File: config.mk
export PLATFORM = asap7
export DESIGN_NAME = uart_rx_frame_parser
export DESIGN_NICKNAME = d
export VERILOG_FILES = /design/src/rtl/uart_rx_frame_parser.sv
export SDC_FILE = /design/constraint.sdc
export NUM_CORES = 1
export LEC_CHECK = 0
export BUFFER_PORTS_ARGS = -buffer_cell BUFx2_ASAP7_75t_R
export CAP_MARGIN = 20
export CORE_MARGIN = 1.5
export CORE_UTILIZATION = 32
export CORNER = BC
export CTS_CLUSTER_SIZE = 25
export DETAILED_ROUTE_END_ITERATION = 16
export SETUP_SLACK_MARGIN = 30.0
export SYNTH_ARGS = -nofsm -noshare
export SYNTH_HDL_FRONTEND = slang
export SYNTH_SLANG_ARGS = --single-unit
File: constraint.sdc
# times in ps, capacitances in fF
create_clock -name i_clk -period 270 [get_ports i_clk]
set_input_delay 54 -clock i_clk [delete_from_list [all_inputs] [get_ports i_clk]]
set_output_delay 54 -clock i_clk [all_outputs]
set_load 0.5 [all_outputs]
File: src/rtl/uart_rx_frame_parser.sv
// uart_rx_frame_parser: drains the Rx FIFO, parses SOF/LEN/payload/CHK frames,
// streams payload bytes on valid/ready and reports per-frame status.
module uart_rx_frame_parser #(
  parameter logic [7:0] SOF_BYTE    = 8'hA5,
  parameter int         MAX_LEN     = 64,
  parameter int         TIMEOUT_CYC = 48_000
) (
  input  logic        i_clk,
  input  logic        i_rst_n,
  input  logic        i_fifo_empty,
  input  logic [7:0]  i_fifo_dout,
  output logic        o_fifo_rd_en,
  output logic [7:0]  o_m_data,
  output logic        o_m_valid,
  input  logic        i_m_ready,
  output logic        o_m_last,
  output logic        o_frame_done,
  output logic        o_frame_ok,
  output logic [1:0]  o_err_code,
  output logic [15:0] o_err_cnt
);
  localparam int LW = $clog2(MAX_LEN + 1);
  localparam int TW = (TIMEOUT_CYC > 1) ? $clog2(TIMEOUT_CYC) : 1;
  typedef enum logic [1:0] {HUNT, LEN, PAYLOAD, CHK} state_t;
  state_t        r_state, w_state_nx;
  logic          r_rd_en, r_pend, r_valid, r_last, r_done, r_ok;
  logic [7:0]    r_data, r_sum;
  logic [1:0]    r_err, w_err;
  logic [15:0]   r_err_cnt;
  logic [LW-1:0] r_len_rem;
  logic [TW-1:0] r_to_cnt;
  logic          w_sample, w_stall, w_timeout, w_pop, w_len_bad, w_end, w_load;

  // r_pend marks the cycle in which the popped byte is on i_fifo_dout
  assign w_sample  = r_pend;
  assign w_stall   = r_valid & ~i_m_ready;
  assign w_timeout = (r_state != HUNT) & ~w_sample & (r_to_cnt == TW'(TIMEOUT_CYC - 1));
  assign w_pop     = ~i_fifo_empty & ~r_rd_en & ~r_pend & ((r_state != PAYLOAD) | ~w_stall);
  assign w_len_bad = (i_fifo_dout == 8'd0) | (32'(i_fifo_dout) > MAX_LEN);
  assign w_load    = w_sample & (r_state == PAYLOAD);

  always_comb begin
    w_state_nx = r_state;
    w_end = 1'b0;
    w_err = 2'd0;
    if (w_timeout) begin
      w_state_nx = HUNT;
      w_end = 1'b1;
      w_err = 2'd3;
    end else if (w_sample) begin
      case (r_state)
        HUNT:    w_state_nx = (i_fifo_dout == SOF_BYTE) ? LEN : HUNT;
        LEN: begin
          w_state_nx = w_len_bad ? HUNT : PAYLOAD;
          w_end = w_len_bad;
          w_err = w_len_bad ? 2'd1 : 2'd0;
        end
        PAYLOAD: w_state_nx = (r_len_rem == LW'(1)) ? CHK : PAYLOAD;
        default: begin
          w_state_nx = HUNT;
          w_end = 1'b1;
          w_err = (i_fifo_dout == r_sum) ? 2'd0 : 2'd2;
        end
      endcase
    end
  end

  always_ff @(posedge i_clk or negedge i_rst_n) begin
    if (!i_rst_n) r_state <= HUNT;
    else r_state <= w_state_nx;
  end

  always_ff @(posedge i_clk or negedge i_rst_n) begin
    if (!i_rst_n) begin
      r_rd_en   <= 1'b0;
      r_pend    <= 1'b0;
      r_to_cnt  <= '0;
      r_len_rem <= '0;
      r_sum     <= 8'd0;
      r_valid   <= 1'b0;
      r_data    <= 8'd0;
      r_last    <= 1'b0;
      r_done    <= 1'b0;
      r_ok      <= 1'b0;
      r_err     <= 2'd0;
      r_err_cnt <= 16'd0;
    end else begin
      r_rd_en  <= w_pop;
      r_pend   <= r_rd_en;
      // backpressure freezes the inter-byte timer
      r_to_cnt <= (r_state == HUNT || w_sample || w_timeout) ? '0 : w_stall ? r_to_cnt : r_to_cnt + 1'b1;
      if (w_sample && r_state == LEN) begin
        r_len_rem <= LW'(i_fifo_dout);
        r_sum     <= i_fifo_dout;
      end
      if (w_load) begin
        r_len_rem <= r_len_rem - 1'b1;
        r_sum     <= r_sum + i_fifo_dout;
      end
      r_valid <= w_load | w_stall;
      if (w_load) begin
        r_data <= i_fifo_dout;
        r_last <= (r_len_rem == LW'(1));
      end else if (w_timeout) r_last <= 1'b0;
      r_done <= w_end;
      if (w_end) begin
        r_ok  <= (w_err == 2'd0);
        r_err <= w_err;
      end
      if (w_end && w_err != 2'd0 && r_err_cnt != 16'hFFFF) r_err_cnt <= r_err_cnt + 1'b1;
    end
  end

  assign o_fifo_rd_en = r_rd_en;
  assign o_m_data     = r_data;
  assign o_m_valid    = r_valid;
  assign o_m_last     = r_last;
  assign o_frame_done = r_done;
  assign o_frame_ok   = r_ok;
  assign o_err_code   = r_err;
  assign o_err_cnt    = r_err_cnt;
endmodule
# Yosys cells after proc, flatten, opt, wreduce, memory -nomap -nowiden
# Index checks and enable logic that the tools add are counted.
dict set report word_totals {
  regBits 65
  in_bits 12
  out_inout_bits 31
  wordCells 78
}
dict set report classes {
  add_sub_neg 4
  n_lt_le_gt_ge 1
  eq_ne 9
  muxes 22
  bitwise 15
  reduce_logical 14
}
# op count
set ops {}
lappend ops {{adder 16 x 1 -> 16 bit, second input constant} 2}
lappend ops {{2-to-1 mux 16 bit} 2}
lappend ops {{equality test 16 bit, second input constant} 1}
lappend ops {{2-to-1 mux 8 bit} 2}
lappend ops {{inequality test 16 bit, second input constant} 1}
lappend ops {{2-to-1 mux 7 bit} 2}
lappend ops {{2-to-1 mux 2 bit} 6}
lappend ops {{nonzero test 2 bit} 5}
lappend ops {{adder 8 bit} 1}
lappend ops {{equality test 8 bit} 1}
lappend ops {{equality test 8 bit, second input constant} 1}
lappend ops {{> comparator 8 x 7 -> 1 bit, second input constant} 1}
lappend ops {{zero test 8 bit} 1}
lappend ops {{bitwise AND 1 bit} 7}
lappend ops {{equality test 7 x 1 -> 1 bit, second input constant} 1}
lappend ops {{2-to-1 mux 1 bit} 7}
lappend ops {{subtractor 7 x 1 -> 7 bit, second input constant} 1}
lappend ops {{one-hot mux 2 bit (3 select lines)} 1}
lappend ops {{NOT 1 bit} 5}
lappend ops {{zero test 2 bit} 2}
lappend ops {{one-hot mux 2 bit (2 select lines)} 1}
lappend ops {{logical AND 1 bit} 3}
lappend ops {{bitwise OR 1 bit} 3}
lappend ops {{equality test 2 x 1 -> 1 bit, second input constant} 1}
lappend ops {{other kinds (6)} 7}

# Longest topological paths before layout
# Gate-level depths: netlist of the first run.
dict set report depth {
  word_depth 9
  ltp_mapped 10
  ltp_nobuf 10
}

# Worst setup path after synthesis of the first run
# OpenSTA, ideal clock, no wires.
dict set report synth_path {
  path_type {register to register}
  startpoint {register r_to_cnt[2]}
  endpoint {register r_to_cnt[13]}
  setup_ps 14.6
  t_arrival_ps 245.8
  slack_ps 9.7
  stages_incl_launch_ff 8
  period_less_slack_ps 260.3
  cell_sequence {DFFASRHQNx1 -> OR5x1 -> OR3x2 -> OR3x2 -> OR4x2 -> OR3x1 -> XOR2x2 -> AND2x4}
}
dict set report synth_between {
  elab_chain_cells 4
  word_cells_on_any_way 7
  classes_between {1 x add/sub; 2 x eq/ne; 2 x mux; 1 x bitwise; 1 x reduce/logical}
}
# element line_no
set synth_lines {}
lappend synth_lines {{from (decl)} 31} ;# logic [TW-1:0] r_to_cnt;
lappend synth_lines {{from (signal assigned)} 91} ;# r_to_cnt <= (r_state == HUNT || w_sample || w_timeout) ? '0 : w_stall ? r_to_cnt : r_to_cnt + 1'b1;
lappend synth_lines {{branches (longest 4 deep; another with adder 16 x 1 -> 16 bit)} n/a}
# Parallel ways; which one is timed is not known. The select of a mux whose other input is x is not followed.
# A chain may end at the register's enable or synchronous reset.

# Worst setup path in the final report of the first run
dict set report layout_path {
  startpoint {register r_to_cnt[0]}
  endpoint {register r_err_cnt[14], in the netlist o_err_cnt[14]}
}
dict set report layout_between {
  elab_chain_cells 6
  word_cells_on_any_way 7
  classes_between {1 x eq/ne; 2 x mux; 1 x bitwise; 3 x reduce/logical}
}
# element line_no
set layout_lines {}
lappend layout_lines {{equality test 16 bit *} 37} ;# assign w_timeout = (r_state != HUNT) & ~w_sample & (r_to_cnt == TW'(TIMEOUT_CYC - 1));
lappend layout_lines {{bitwise AND 1 bit *} 37}
lappend layout_lines {{2-to-1 mux 2 bit} 46} ;# if (w_timeout) begin
lappend layout_lines {{nonzero test 2 bit} 110} ;# if (w_end && w_err != 2'd0 && r_err_cnt != 16'hFFFF) r_err_cnt <= r_err_cnt + 1'b1;
lappend layout_lines {{logical AND 1 bit * (2 in series)} 110}
lappend layout_lines {{to (signal assigned)} 110}
lappend layout_lines {{to (decl)} 29} ;# logic [15:0] r_err_cnt;
# Every way passes the cells marked *; elsewhere a longest branch is shown, timed or not.

==> results of run 1 <==
routing by layer:
| layer | global-route usage (%) | vias to the layer above | wire (µm) | part of all wire (%) |
|---|---|---|---|---|
| M7 | 0 | - | 0 | 0 |
| M6 | 0 | 0 | 0 | 0 |
| M5 | 1.51 | 0 | 21 | 1.8 |
| M4 | 2.24 | 22 | 119 | 10 |
| M3 | 9.56 | 196 | 522 | 46 |
| M2 | 13.1 | 2355 | 475 | 42 |
| M1 | - | 1553 | - | - |
flip-flops by register name, summed over array words and instances (netlist names):
register / count
r_sum: 8
r_to_cnt: 16
o_fifo_rd_en: 1
o_m_data: 8
o_frame_ok: 1
o_err_cnt: 16
o_m_last: 1
o_err_code: 2
r_len_rem: 7
o_frame_done: 1
r_pend: 1
r_state: 2
o_m_valid: 1
stage by stage:
step | hold WS [ps] | setup WS [ps] | power (µW) | area, µm²
after global routing | 15.4 | 14.4 | 733 | 69.2
after global placement | 37.0 | 16.4 | 466 | 65.9
after floorplan | 35.5 | 13.2 | 434 | 60.1
after detailed placement | 36.7 | 11.9 | 468 | 65.9
final | 18.4 | 21.3 | 706 | 69.2
after CTS | 16.6 | 17.5 | 710 | 68.4
logic make-up (layout without fill, tap and decap cells):
group | after synthesis | after routing | share of synthesized area [%]
simple gates | 141 | 141 | 23.5
compound gates | 85 | 85 | 17.7
buf+inv | 75 | 146 | 6.61
flops | 65 | 65 | 43.1
xor+xnor | 28 | 28 | 7.93
fa+ha+maj | 4 | 4 | 1.05
other cells | 1 | 65 | 0.0765
layout by cell type (no fill, tap or decap), types with 9 or more instances in the layout:
cell / instances
AND2x2: 25
AND3x1: 21
AO21x1: 26
BUFx2: 43
BUFx3: 26
BUFx4: 9
DFFASRHQNx1: 65
INVx1: 58
NAND2x1: 21
OA21x2: 12
OAI21x1: 20
OR3x1: 21
TIEHIx1: 65
XNOR2x2: 11
XOR2x2: 14
final timing paths:
| kind | endpoint | slack (ps) | cells after the start | from |
|---|---|---|---|---|
| setup / recovery | o_err_cnt[14] | 21 | 7 | r_to_cnt[0] |
| hold / removal | o_fifo_rd_en | 18 | 3 | i_fifo_empty |
| setup reg to reg | o_err_cnt[14] | 21 | 7 | r_to_cnt[0] |
| min in group asynchronous | o_err_cnt[3] | 19 | 2 | i_rst_n |
| hold reg to reg | r_pend | 37 | 1 | o_fifo_rd_en |
| max in group asynchronous | r_to_cnt[6] | 211 | 2 | i_rst_n |
worst max-delay path, delay by kind of cell (launching register included):
family | cells | cell delay (ps)
flops | 1 | 44
compound gates | 1 | 21
xor+xnor | 1 | 10
simple gates | 5 | 159
final cells by class:
type / instances / area (µm²)
clock buffers: 10 / 0.991
inverters: 58 / 2.54
fillers: 864 / 107
clock inverters: 6 / 0.496
flip-flops and latches: 65 / 24.6
repair buffers: 72 / 5.92
well taps: 98 / 2.86
tie cells: 65 / 2.84
multi-input cells: 258 / 28.9
repair_timing:
| item | CTS | global route |
|---|---|---|
| hold buffers | 0 | 0 |
| pin swaps | 12 | 8 |
| gates resized for setup | 0 | 4 |
| setup buffers | 11 | 7 |
| setup endpoints to repair | 15 | 18 |
power by group:
part           switching [µW]  internal [µW]  total [µW]  leakage, µW
combinational            89.3           86.8         176       0.0314
clock                     145           97.7         242      0.00109
sequential               22.4            265         287      0.00698
==> impl_results.rst, run 1 <==
.. list-table::
   :header-rows: 1

   * - Metric
     - Value
   * - Chip width
     - 16.4 µm
   * - Number of pins exceeding their max-slew limit in the final report
     - 0
   * - Quantity of I/O buffers inserted on ports
     - 42
   * - Final global-route overflow total
     - 0
   * - Critical Path AT
     - 282 ps
   * - Maximum Capacitance Violations
     - 0
   * - Sequential-to-total area share from yosys stat
     - 43.1%
   * - Number of buffers created by CTS
     - 9
   * - Cell Pwr Density
     - 10200 nW/µm²
   * - Commonest cells in the netlist
     - DFFASRHQNx1, INVx1, AND2x2, AO21x1
   * - Crit path launch type
     - flip-flop
   * - HPWL after DPL
     - 838 µm
   * - Mean instance size in the synthesized netlist
     - 0.143 µm²
   * - GRT Resource Usage Total
     - 5.36%
   * - Final wirelength
     - 1.14 mm
   * - Synthesis-to-layout area growth
     - 21.0%
   * - Core box area
     - 176 µm²
   * - WP data required
     - 304 ps
   * - Fraction of layout cells with a size suffix above 1
     - 35.0%
   * - Number of violations reported at the end of detailed-routing iteration 0
     - 125
   * - Cell variety after synth
     - 39
   * - Maximum fanout along the worst path
     - 5
   * - Via density
     - 6.53
   * - Max Clock Freq
     - 4020 MHz
   * - Clock-pin slew on the worst setup and hold paths
     - 17 ps
   * - Largest net degree at the start of global routing
     - 66
   * - Relative max-transition margin
     - 61.3%
   * - Time the worst path needs with I/O delays and setup
     - 249 ps
   * - Diode insertion count for antenna repair
     - 0
   * - Worst clock skew on the final layout
     - 3.17 ps
   * - Leakage
     - 0.0395 µW
   * - Final number of hold-violating endpoints
     - 0
   * - Number of remaining DRC errors
     - 0
   * - Cell chain of the critical path
     - OR5x1 -> OR3x2 -> OR5x1 -> AO31x2 -> OR2x2 -> OR4x1 -> XNOR2x1
   * - Final Instance Count excl. Fillers
     - 632
   * - Post-Syn Instances
     - 399
   * - CTS tree
     - built
   * - Max rail drop VDD
     - 2.36 mV
   * - Antenna-violating nets left
     - 0
   * - Number of global-route vias before repair
     - 3679
   * - Number of placement rows
     - 49
   * - Synth top area cells
     - DFFASRHQNx1, INVx1, OAI21x1
   * - Final RePlAce weighted congestion
     - 0.565
   * - TritonCTS Sinks
     - 65
   * - Async set-reset flop share out of synthesis
     - 100%
   * - # nets final
     - 542
   * - Crit path kind
     - reg2reg
   * - Tightest Hold Check Type
     - in2reg
   * - Area leader, netlist
     - DFFASRHQNx1
   * - First-pass iteration count of the detailed router
     - 2
   * - # setup viols final
     - 0
   * - Capturing element type of the critical path
     - flip-flop
   * - Vias after detailed routing
     - 4126
   * - Tcrit/Tclk final
     - 92.1%
   * - Deepest clock path buffer count
     - 2
   * - Number of warning messages in the yosys log
     - 1
   * - Number of placed instances with taps included
     - 598
   * - Global-route wire length before repair
     - 1.84 mm
   * - Critical Path Slowest Stage Cell
     - OR5x1
   * - Die outline height
     - 16.4 µm
   * - IO Count
     - 43
   * - Number of register bits inferred by synthesis
     - 65
   * - Post-route core utilization
     - 39.2%
   * - Clock tree root driver cell
     - BUFx4
   * - Run status
     - finished, final reports clean
   * - Post-Syn Area
     - 57.2 µm²
   * - Effective utilization at floorplan
     - 32.4%
   * - Clock insertion delay at the later pin of the skew report
     - 47 ps
   * - Prevailing post-synth register cell
     - DFFASRHQNx1
   * - H-Tree Depth
     - 3
   * - Routed wire length per instance
     - 1.80 µm
   * - Die outline area
     - 268 µm²
   * - Fraction of synthesized cell area taken by the top area cell type
     - 43.1%
   * - Slew at the pin closest to its max-slew limit
     - 124 ps
   * - Cell repeated most along the worst path
     - OR5x1
   * - RSZ-0062 raised after global routing
     - yes
   * - Summed negative setup slack over all endpoints
     - 0 ps
   * - Crit path largest cell delay
     - 44 ps
   * - Top-count cell post-synth
     - DFFASRHQNx1
(Power assumes the default switching activity.)
==> run 2: changes to the inputs <==
--- a/config.mk
+++ b/config.mk
@@ -7,11 +7,12 @@
 export LEC_CHECK = 0
 export BUFFER_PORTS_ARGS = -buffer_cell BUFx2_ASAP7_75t_R
 export CAP_MARGIN = 20
-export CORE_MARGIN = 1.5
-export CORE_UTILIZATION = 32
+export CORE_MARGIN = 1
+export CORE_UTILIZATION = 60
 export CORNER = BC
 export CTS_CLUSTER_SIZE = 25
 export DETAILED_ROUTE_END_ITERATION = 16
+export PLACE_DENSITY = 0.82
 export SETUP_SLACK_MARGIN = 30.0
 export SYNTH_ARGS = -nofsm -noshare
 export SYNTH_HDL_FRONTEND = slang
==> impl_results.rst, run 2 (synthesis gave the netlist of run 1 again) <==
.. list-table::
   :header-rows: 1

   * - Metric
     - Value
   * - Worst clock skew on the final layout
     - 4.95 ps (+1.78 ps)
   * - Die outline height
     - 11.8 µm (-28%)
   * - # nets final
     - 543 (+0.18%)
   * - Tightest Hold Check Type
     - in2reg
   * - Clock-pin slew on the worst setup and hold paths
     - 25 ps (+8 ps)
   * - # setup viols final
     - 0 (unchanged)
   * - Top library cells by usage in the layout, fill and taps aside
     - DFFASRHQNx1, TIEHIx1, INVx1
   * - Die outline area
     - 138 µm² (-48%)
   * - Number of remaining DRC errors
     - 0 (unchanged)
   * - Cell Pwr Density
     - 10500 nW/µm² (+3.2%)
   * - Number of violations reported at the end of detailed-routing iteration 0
     - 127 (+1.6%)
   * - Largest net degree at the start of global routing
     - 35 (-47%)
   * - Effective utilization at floorplan
     - 62.2% (+30 points)
   * - Tcrit/Tclk final
     - 92.6% (+0.44 points)
   * - Final global-route overflow total
     - 0 (unchanged)
   * - Summed negative setup slack over all endpoints
     - 0 ps (unchanged)
   * - Cell repeated most along the worst path
     - OR5x1
   * - Slew at the pin closest to its max-slew limit
     - 115 ps (-9.31 ps)
   * - Diode insertion count for antenna repair
     - 0 (unchanged)
   * - Number of pins exceeding their max-slew limit in the final report
     - 0 (unchanged)
   * - IO Count
     - 43 (unchanged)
   * - GRT Resource Usage Total
     - 9.79% (+4.4 points)
   * - Quantity of I/O buffers inserted on ports
     - 42 (unchanged)
   * - Via density
     - 6.89 (+5.6%)
   * - Final wirelength
     - 1.08 mm (-4.8%)
   * - Deepest clock path buffer count
     - 2 (unchanged)
   * - Maximum fanout along the worst path
     - 5 (unchanged)
   * - Fraction of layout cells with a size suffix above 1
     - 35.1% (+0.12 points)
   * - Total cell area at the placement stage
     - 65.1 µm² (-1.1%)
   * - Worst Setup Slack, final
     - 20.1 ps (-1.18 ps)
   * - Vias after detailed routing
     - 4170 (+1.1%)
   * - TritonCTS Sinks
     - 65 (unchanged)
   * - RSZ-0062 raised after global routing
     - yes
   * - Maximum Capacitance Violations
     - 0 (unchanged)
   * - Final instance area
     - 68.6 µm² (-0.86%)
   * - H-Tree Depth
     - 3 (unchanged)
   * - Relative max-transition margin
     - 64.2% (+2.9 points)
   * - Global-route wire length before repair
     - 1.77 mm (-4.1%)
   * - Critical Path Slowest Stage Cell
     - DFFASRHQNx1
   * - WP data required
     - 303 ps (about the same)
   * - Run status
     - finished, final reports clean
   * - Crit path kind
     - reg2reg
   * - Hold-fix buffer count after cts
     - 0 (unchanged)
   * - Leakage
     - 0.0399 µW (+1.2%)
   * - Clock insertion delay at the later pin of the skew report
     - 47 ps (about the same)
   * - Chip width
     - 11.8 µm (-28%)
   * - CTS tree
     - built
   * - Number of buffers created by CTS
     - 9 (unchanged)
   * - Number of global-route vias before repair
     - 3807 (+3.5%)
   * - Routed wire length per instance
     - 1.79 µm (-0.59%)
   * - Synthesis-to-layout area growth
     - 19.9%
   * - Crit path launch type
     - flip-flop
   * - HPWL after DPL
     - 793 µm (-5.4%)
   * - Antenna-violating nets left
     - 0 (unchanged)
   * - Max Clock Freq
     - 4000 MHz (-0.47%)
   * - Clock tree root driver cell
     - BUFx2
   * - First-pass iteration count of the detailed router
     - 4 (+2)
   * - Cell chain of the critical path
     - OR5x1 -> OR3x2 -> OR5x1 -> AO31x2 -> OR2x2 -> OR4x1 -> XNOR2x1
   * - Total chip power
     - 722 µW (+2.3%)
   * - Final RePlAce weighted congestion
     - 0.555 (-1.8%)
   * - Critical Path AT
     - 283 ps (about the same)
   * - Crit path largest cell delay
     - 45 ps (about the same)
   * - Final number of hold-violating endpoints
     - 0 (unchanged)
   * - Time the worst path needs with I/O delays and setup
     - 250 ps (+1.18 ps)
   * - Capturing element type of the critical path
     - flip-flop
   * - Worst slack at placement
     - 15.0 ps (+3.13 ps)
   * - Number of placement rows
     - 35 (-29%)
   * - Core box area
     - 91.9 µm² (-48%)
   * - Max rail drop VDD
     - 4.35 mV (+85%)
==> run 2: metal layers <==
layer / routed length, µm / GRT usage (%)
M7: 0 / 0
M6: 0 / 0
M5: 25 / 2.75
M4: 117 / 2.43
M3: 564 / 20.5
M2: 375 / 22.1
==> run 2: path summary, 6_finish.rpt <==
check / from / to / slack, ps / depth (start not counted)
min reg2reg: o_fifo_rd_en / r_pend / 38 / 1
max reg2reg: r_to_cnt[3] / o_err_cnt[14] / 20 / 7
max: r_to_cnt[3] / o_err_cnt[14] / 20 / 7
max in group asynchronous: i_rst_n / r_len_rem[6] / 179 / 2
min: i_fifo_empty / o_fifo_rd_en / 18 / 3
min in group asynchronous: i_rst_n / r_sum[4] / 22 / 1
==> run 2: worst max-delay path, delay by kind of cell, from the launching register on <==
| family | cells | cell delay [ps] |
|---|---|---|
| flip-flops | 1 | 45 |
| XOR/XNOR | 1 | 10 |
| AO/OA/AOI/OAI | 1 | 21 |
| AND/OR/NAND/NOR | 5 | 159 |
==> run 2: repair_timing <==
action                                  in CTS  in global routing
endpoints found under the setup margin      14                 19
gates resized for setup                      1                  2
setup buffers                               10                  8
pin swaps                                   12                  7
==> run 2: area by class of cell <==
type / instances / area, µm²
Sequential cell: 65 / 24.6
Multi-Input combinational cell: 258 / 28.9
Clock inverter: 3 / 0.248
Tap cell: 70 / 2.04
Inverter: 58 / 2.54
Fill cell: 431 / 23.3
Clock buffer: 13 / 1.37
Timing Repair Buffer: 73 / 6.01
Tie cell: 65 / 2.84
==> run 2: stage by stage <==
step	hold slack, ps	cells	utilization [%]
after floorplan	35.5	463	-
final	18.1	605	74.7
after global placement	36.8	571	70.9
after CTS	17.8	597	73.8
after global routing	15.4	605	74.7
after detailed placement	37.9	571	70.9
==> run 2: power breakdown <==
group,internal [µW],switching (µW)
clock network,122,136
registers,264,21.8
logic,86.7,90.5
total,473,249
==> run 3: changes to the inputs <==
--- a/config.mk
+++ b/config.mk
@@ -12,8 +12,7 @@
 export CORNER = BC
 export CTS_CLUSTER_SIZE = 25
 export DETAILED_ROUTE_END_ITERATION = 16
-export PLACE_DENSITY = 0.82
-export SETUP_SLACK_MARGIN = 30.0
+export PLACE_DENSITY = 0.92
 export SYNTH_ARGS = -nofsm -noshare
 export SYNTH_HDL_FRONTEND = slang
 export SYNTH_SLANG_ARGS = --single-unit
==> impl_results.rst, run 3 (synthesis gave the netlist of run 1 again) <==
.. list-table::
   :header-rows: 1

   * - Metric
     - Value
   * - Filler Cells Inserted
     - 410 (-4.9%)
   * - Post-route core utilization
     - 72.8% (-1.8 points)
   * - Top library cells by usage in the layout, fill and taps aside
     - DFFASRHQNx1, TIEHIx1, INVx1
   * - Max rail drop VDD
     - 4.58 mV (+5.2%)
   * - Final number of hold-violating endpoints
     - 0 (unchanged)
   * - Routed wire length per instance
     - 1.80 µm (+0.44%)
   * - Die outline area
     - 138 µm² (unchanged)
   * - Number of violations reported at the end of detailed-routing iteration 0
     - 153 (+20%)
   * - Worst slack at placement
     - 14.3 ps (-0.750 ps)
   * - Crit path kind
     - reg2reg
   * - Final RePlAce weighted congestion
     - 0.541 (-2.4%)
   * - Critical Path AT
     - 298 ps (+15 ps)
   * - Endpoint of the worst register-to-register path
     - r_to_cnt[13]
   * - Clock insertion delay at the later pin of the skew report
     - 48 ps (about the same)
   * - Beginning of the critical path
     - r_to_cnt[3]
   * - HPWL after DPL
     - 804 µm (+1.4%)
   * - Antenna-violating nets left
     - 0 (unchanged)
   * - Worst Setup Slack, final
     - 7.75 ps (-12.4 ps)
   * - Maximum Capacitance Violations
     - 0 (unchanged)
   * - Number of remaining DRC errors
     - 0 (unchanged)
   * - Comb power frac
     - 25.1% (+0.5 points)
   * - Run status
     - finished, final reports clean
   * - Die outline height
     - 11.8 µm (unchanged)
   * - Number of global-route vias before repair
     - 3835 (+0.74%)
   * - Internal power summed over all cells
     - 448 µW (-5.2%)
   * - Hold-fix buffer count after cts
     - 0 (unchanged)
   * - M4 Wirelength
     - 135 µm (+15%)
   * - DR WL M3
     - 553 µm (-2.0%)
   * - CTS tree
     - built
   * - Multi-input logic area
     - 28.7 µm² (-0.61%)
   * - Slew at the pin closest to its max-slew limit
     - 121 ps (+6.17 ps)
   * - Largest net degree at the start of global routing
     - 34 (-2.9%)
   * - Time the worst path needs with I/O delays and setup
     - 262 ps (+12.4 ps)
   * - Summed negative setup slack over all endpoints
     - 0 ps (unchanged)
   * - Post-CTS Setup Bufs
     - 0 (-10)
   * - Crit path launch type
     - flip-flop
   * - TritonCTS Sinks
     - 65 (unchanged)
   * - Net load switching power
     - 256 µW (+3.1%)
   * - # nets final
     - 527 (-2.9%)
   * - Clock network power share
     - 34.4% (-1.4 points)
   * - Diode insertion count for antenna repair
     - 0 (unchanged)
   * - Number of placement rows
     - 35 (unchanged)
   * - Global-route wire length before repair
     - 1.76 mm (-0.28%)
   * - Fraction of layout cells with a size suffix above 1
     - 32.9% (-2.2 points)
   * - # setup viols final
     - 0 (unchanged)
   * - Worst setup path endpoint
     - r_to_cnt[13]
   * - Worst Reg-to-Reg Cells
     - 7 (unchanged)
   * - Max Clock Freq
     - 3810 MHz (-4.7%)
   * - M2 routed wirelength after detailed routing
     - 342 µm (-8.8%)
   * - Clock-pin slew on the worst setup and hold paths
     - 27 ps (+3 ps)
   * - Deepest clock path buffer count
     - 2 (unchanged)
   * - Number of pins exceeding their max-slew limit in the final report
     - 0 (unchanged)
   * - Effective utilization at floorplan
     - 62.2% (unchanged)
   * - Core box area
     - 91.9 µm² (unchanged)
   * - Capturing element type of the critical path
     - flip-flop
   * - Number of buffers created by CTS
     - 9 (unchanged)
   * - Gates resized, CTS repair
     - 0 (-1)
   * - Tcrit/Tclk final
     - 97.1% (+4.6 points)
   * - Via density
     - 6.98 (+1.2%)
   * - Relative max-transition margin
     - 62.2% (-1.9 points)
   * - Final global-route overflow total
     - 0 (unchanged)
   * - Worst reg-to-reg setup slack
     - 8 ps (-12 ps)
   * - Quantity of I/O buffers inserted on ports
     - 42 (unchanged)
   * - H-Tree Depth
     - 3 (unchanged)
   * - WP data required
     - 306 ps (+3 ps)
   * - Tightest Hold Check Type
     - in2async
   * - Portion of total power attributed to sequential cells
     - 40.6% (+1.0 points)
   * - Area of all sequential standard cells
     - 24.6 µm² (unchanged)
   * - Vias after detailed routing
     - 4110 (-1.4%)
   * - Maximum fanout along the worst path
     - 5 (unchanged)
   * - Clock tree root driver cell
     - BUFx2
   * - Leakage
     - 0.0367 µW (-8.1%)
   * - RSZ-0062 raised after global routing
     - no
   * - GRT Resource Usage Total
     - 9.82% (+0.028 points)
   * - IO Count
     - 43 (unchanged)
   * - Chip width
     - 11.8 µm (unchanged)
   * - First-pass iteration count of the detailed router
     - 4 (unchanged)
   * - Cell Pwr Density
     - 10500 nW/µm² (about the same)
   * - Synthesis-to-layout area growth
     - 17.0%
   * - Final wirelength
     - 1.06 mm (-2.2%)
   * - Worst clock skew on the final layout
     - 4.53 ps (-0.420 ps)
   * - Switching share of total power
     - 36.4% (+1.9 points)
   * - Source of the worst register-to-register timing path
     - r_to_cnt[3]
==> run 3: per-stage QoR <==
step	total power, µW	instances	hold WS (ps)	cell area [µm²]
after floorplan	433	463	35.5	60.0
after global placement	464	573	36.5	65.2
after detailed placement	468	573	37.3	65.2
after CTS	702	589	17.8	66.9
after global routing	724	589	15.1	66.9
final	704	589	13.8	66.9
==> run 3: layout make-up <==
class | instances | share of cell area [%]
multi-input cells | 258 | 42.9
flip-flops and latches | 65 | 36.8
repair buffers | 57 | 6.62
tie cells | 65 | 4.25
inverters | 58 | 3.79
well taps | 70 | 3.05
clock buffers | 11 | 1.59
clock inverters | 5 | 0.959
==> run 3: power by group through the flow <==
stage               sequential, µW  clock [µW]  combinational, µW
floorplan                      290           0                143
global placement               292           0                171
detailed placement             293           0                175
CTS                            285         241                175
global route                   287         254                184
finish                         286         242                177
==> run 3: per-layer routing <==
layer	global-route usage [%]	part of all wire, %	vias up
M1	-	-	1525
M2	21.8	32	2265
M3	20.1	52	285
M4	3.62	13	31
M5	2.63	2.5	2
M6	0	0	2
M7	0	0	-
==> run 3: how the worst min path moves through the flow <==
| stage | to | slack, ps |
|---|---|---|
| after global placement | r_pend | 37 |
| after detailed placement | r_pend | 37 |
| after global routing | o_fifo_rd_en | 15 |
| after CTS | o_fifo_rd_en | 18 |
| final | r_sum[3] | 14 |
| after floorplan | r_pend | 36 |
==> run 3: worst max-delay path, cell delays in order, from the launching register on <==
cell,delay (ps)
DFFASRHQNx1,50
OR5x1,38
OR3x2,30
OR3x2,27
OR4x2,38
OR3x1,27
XOR2x2,27
AND2x4,13
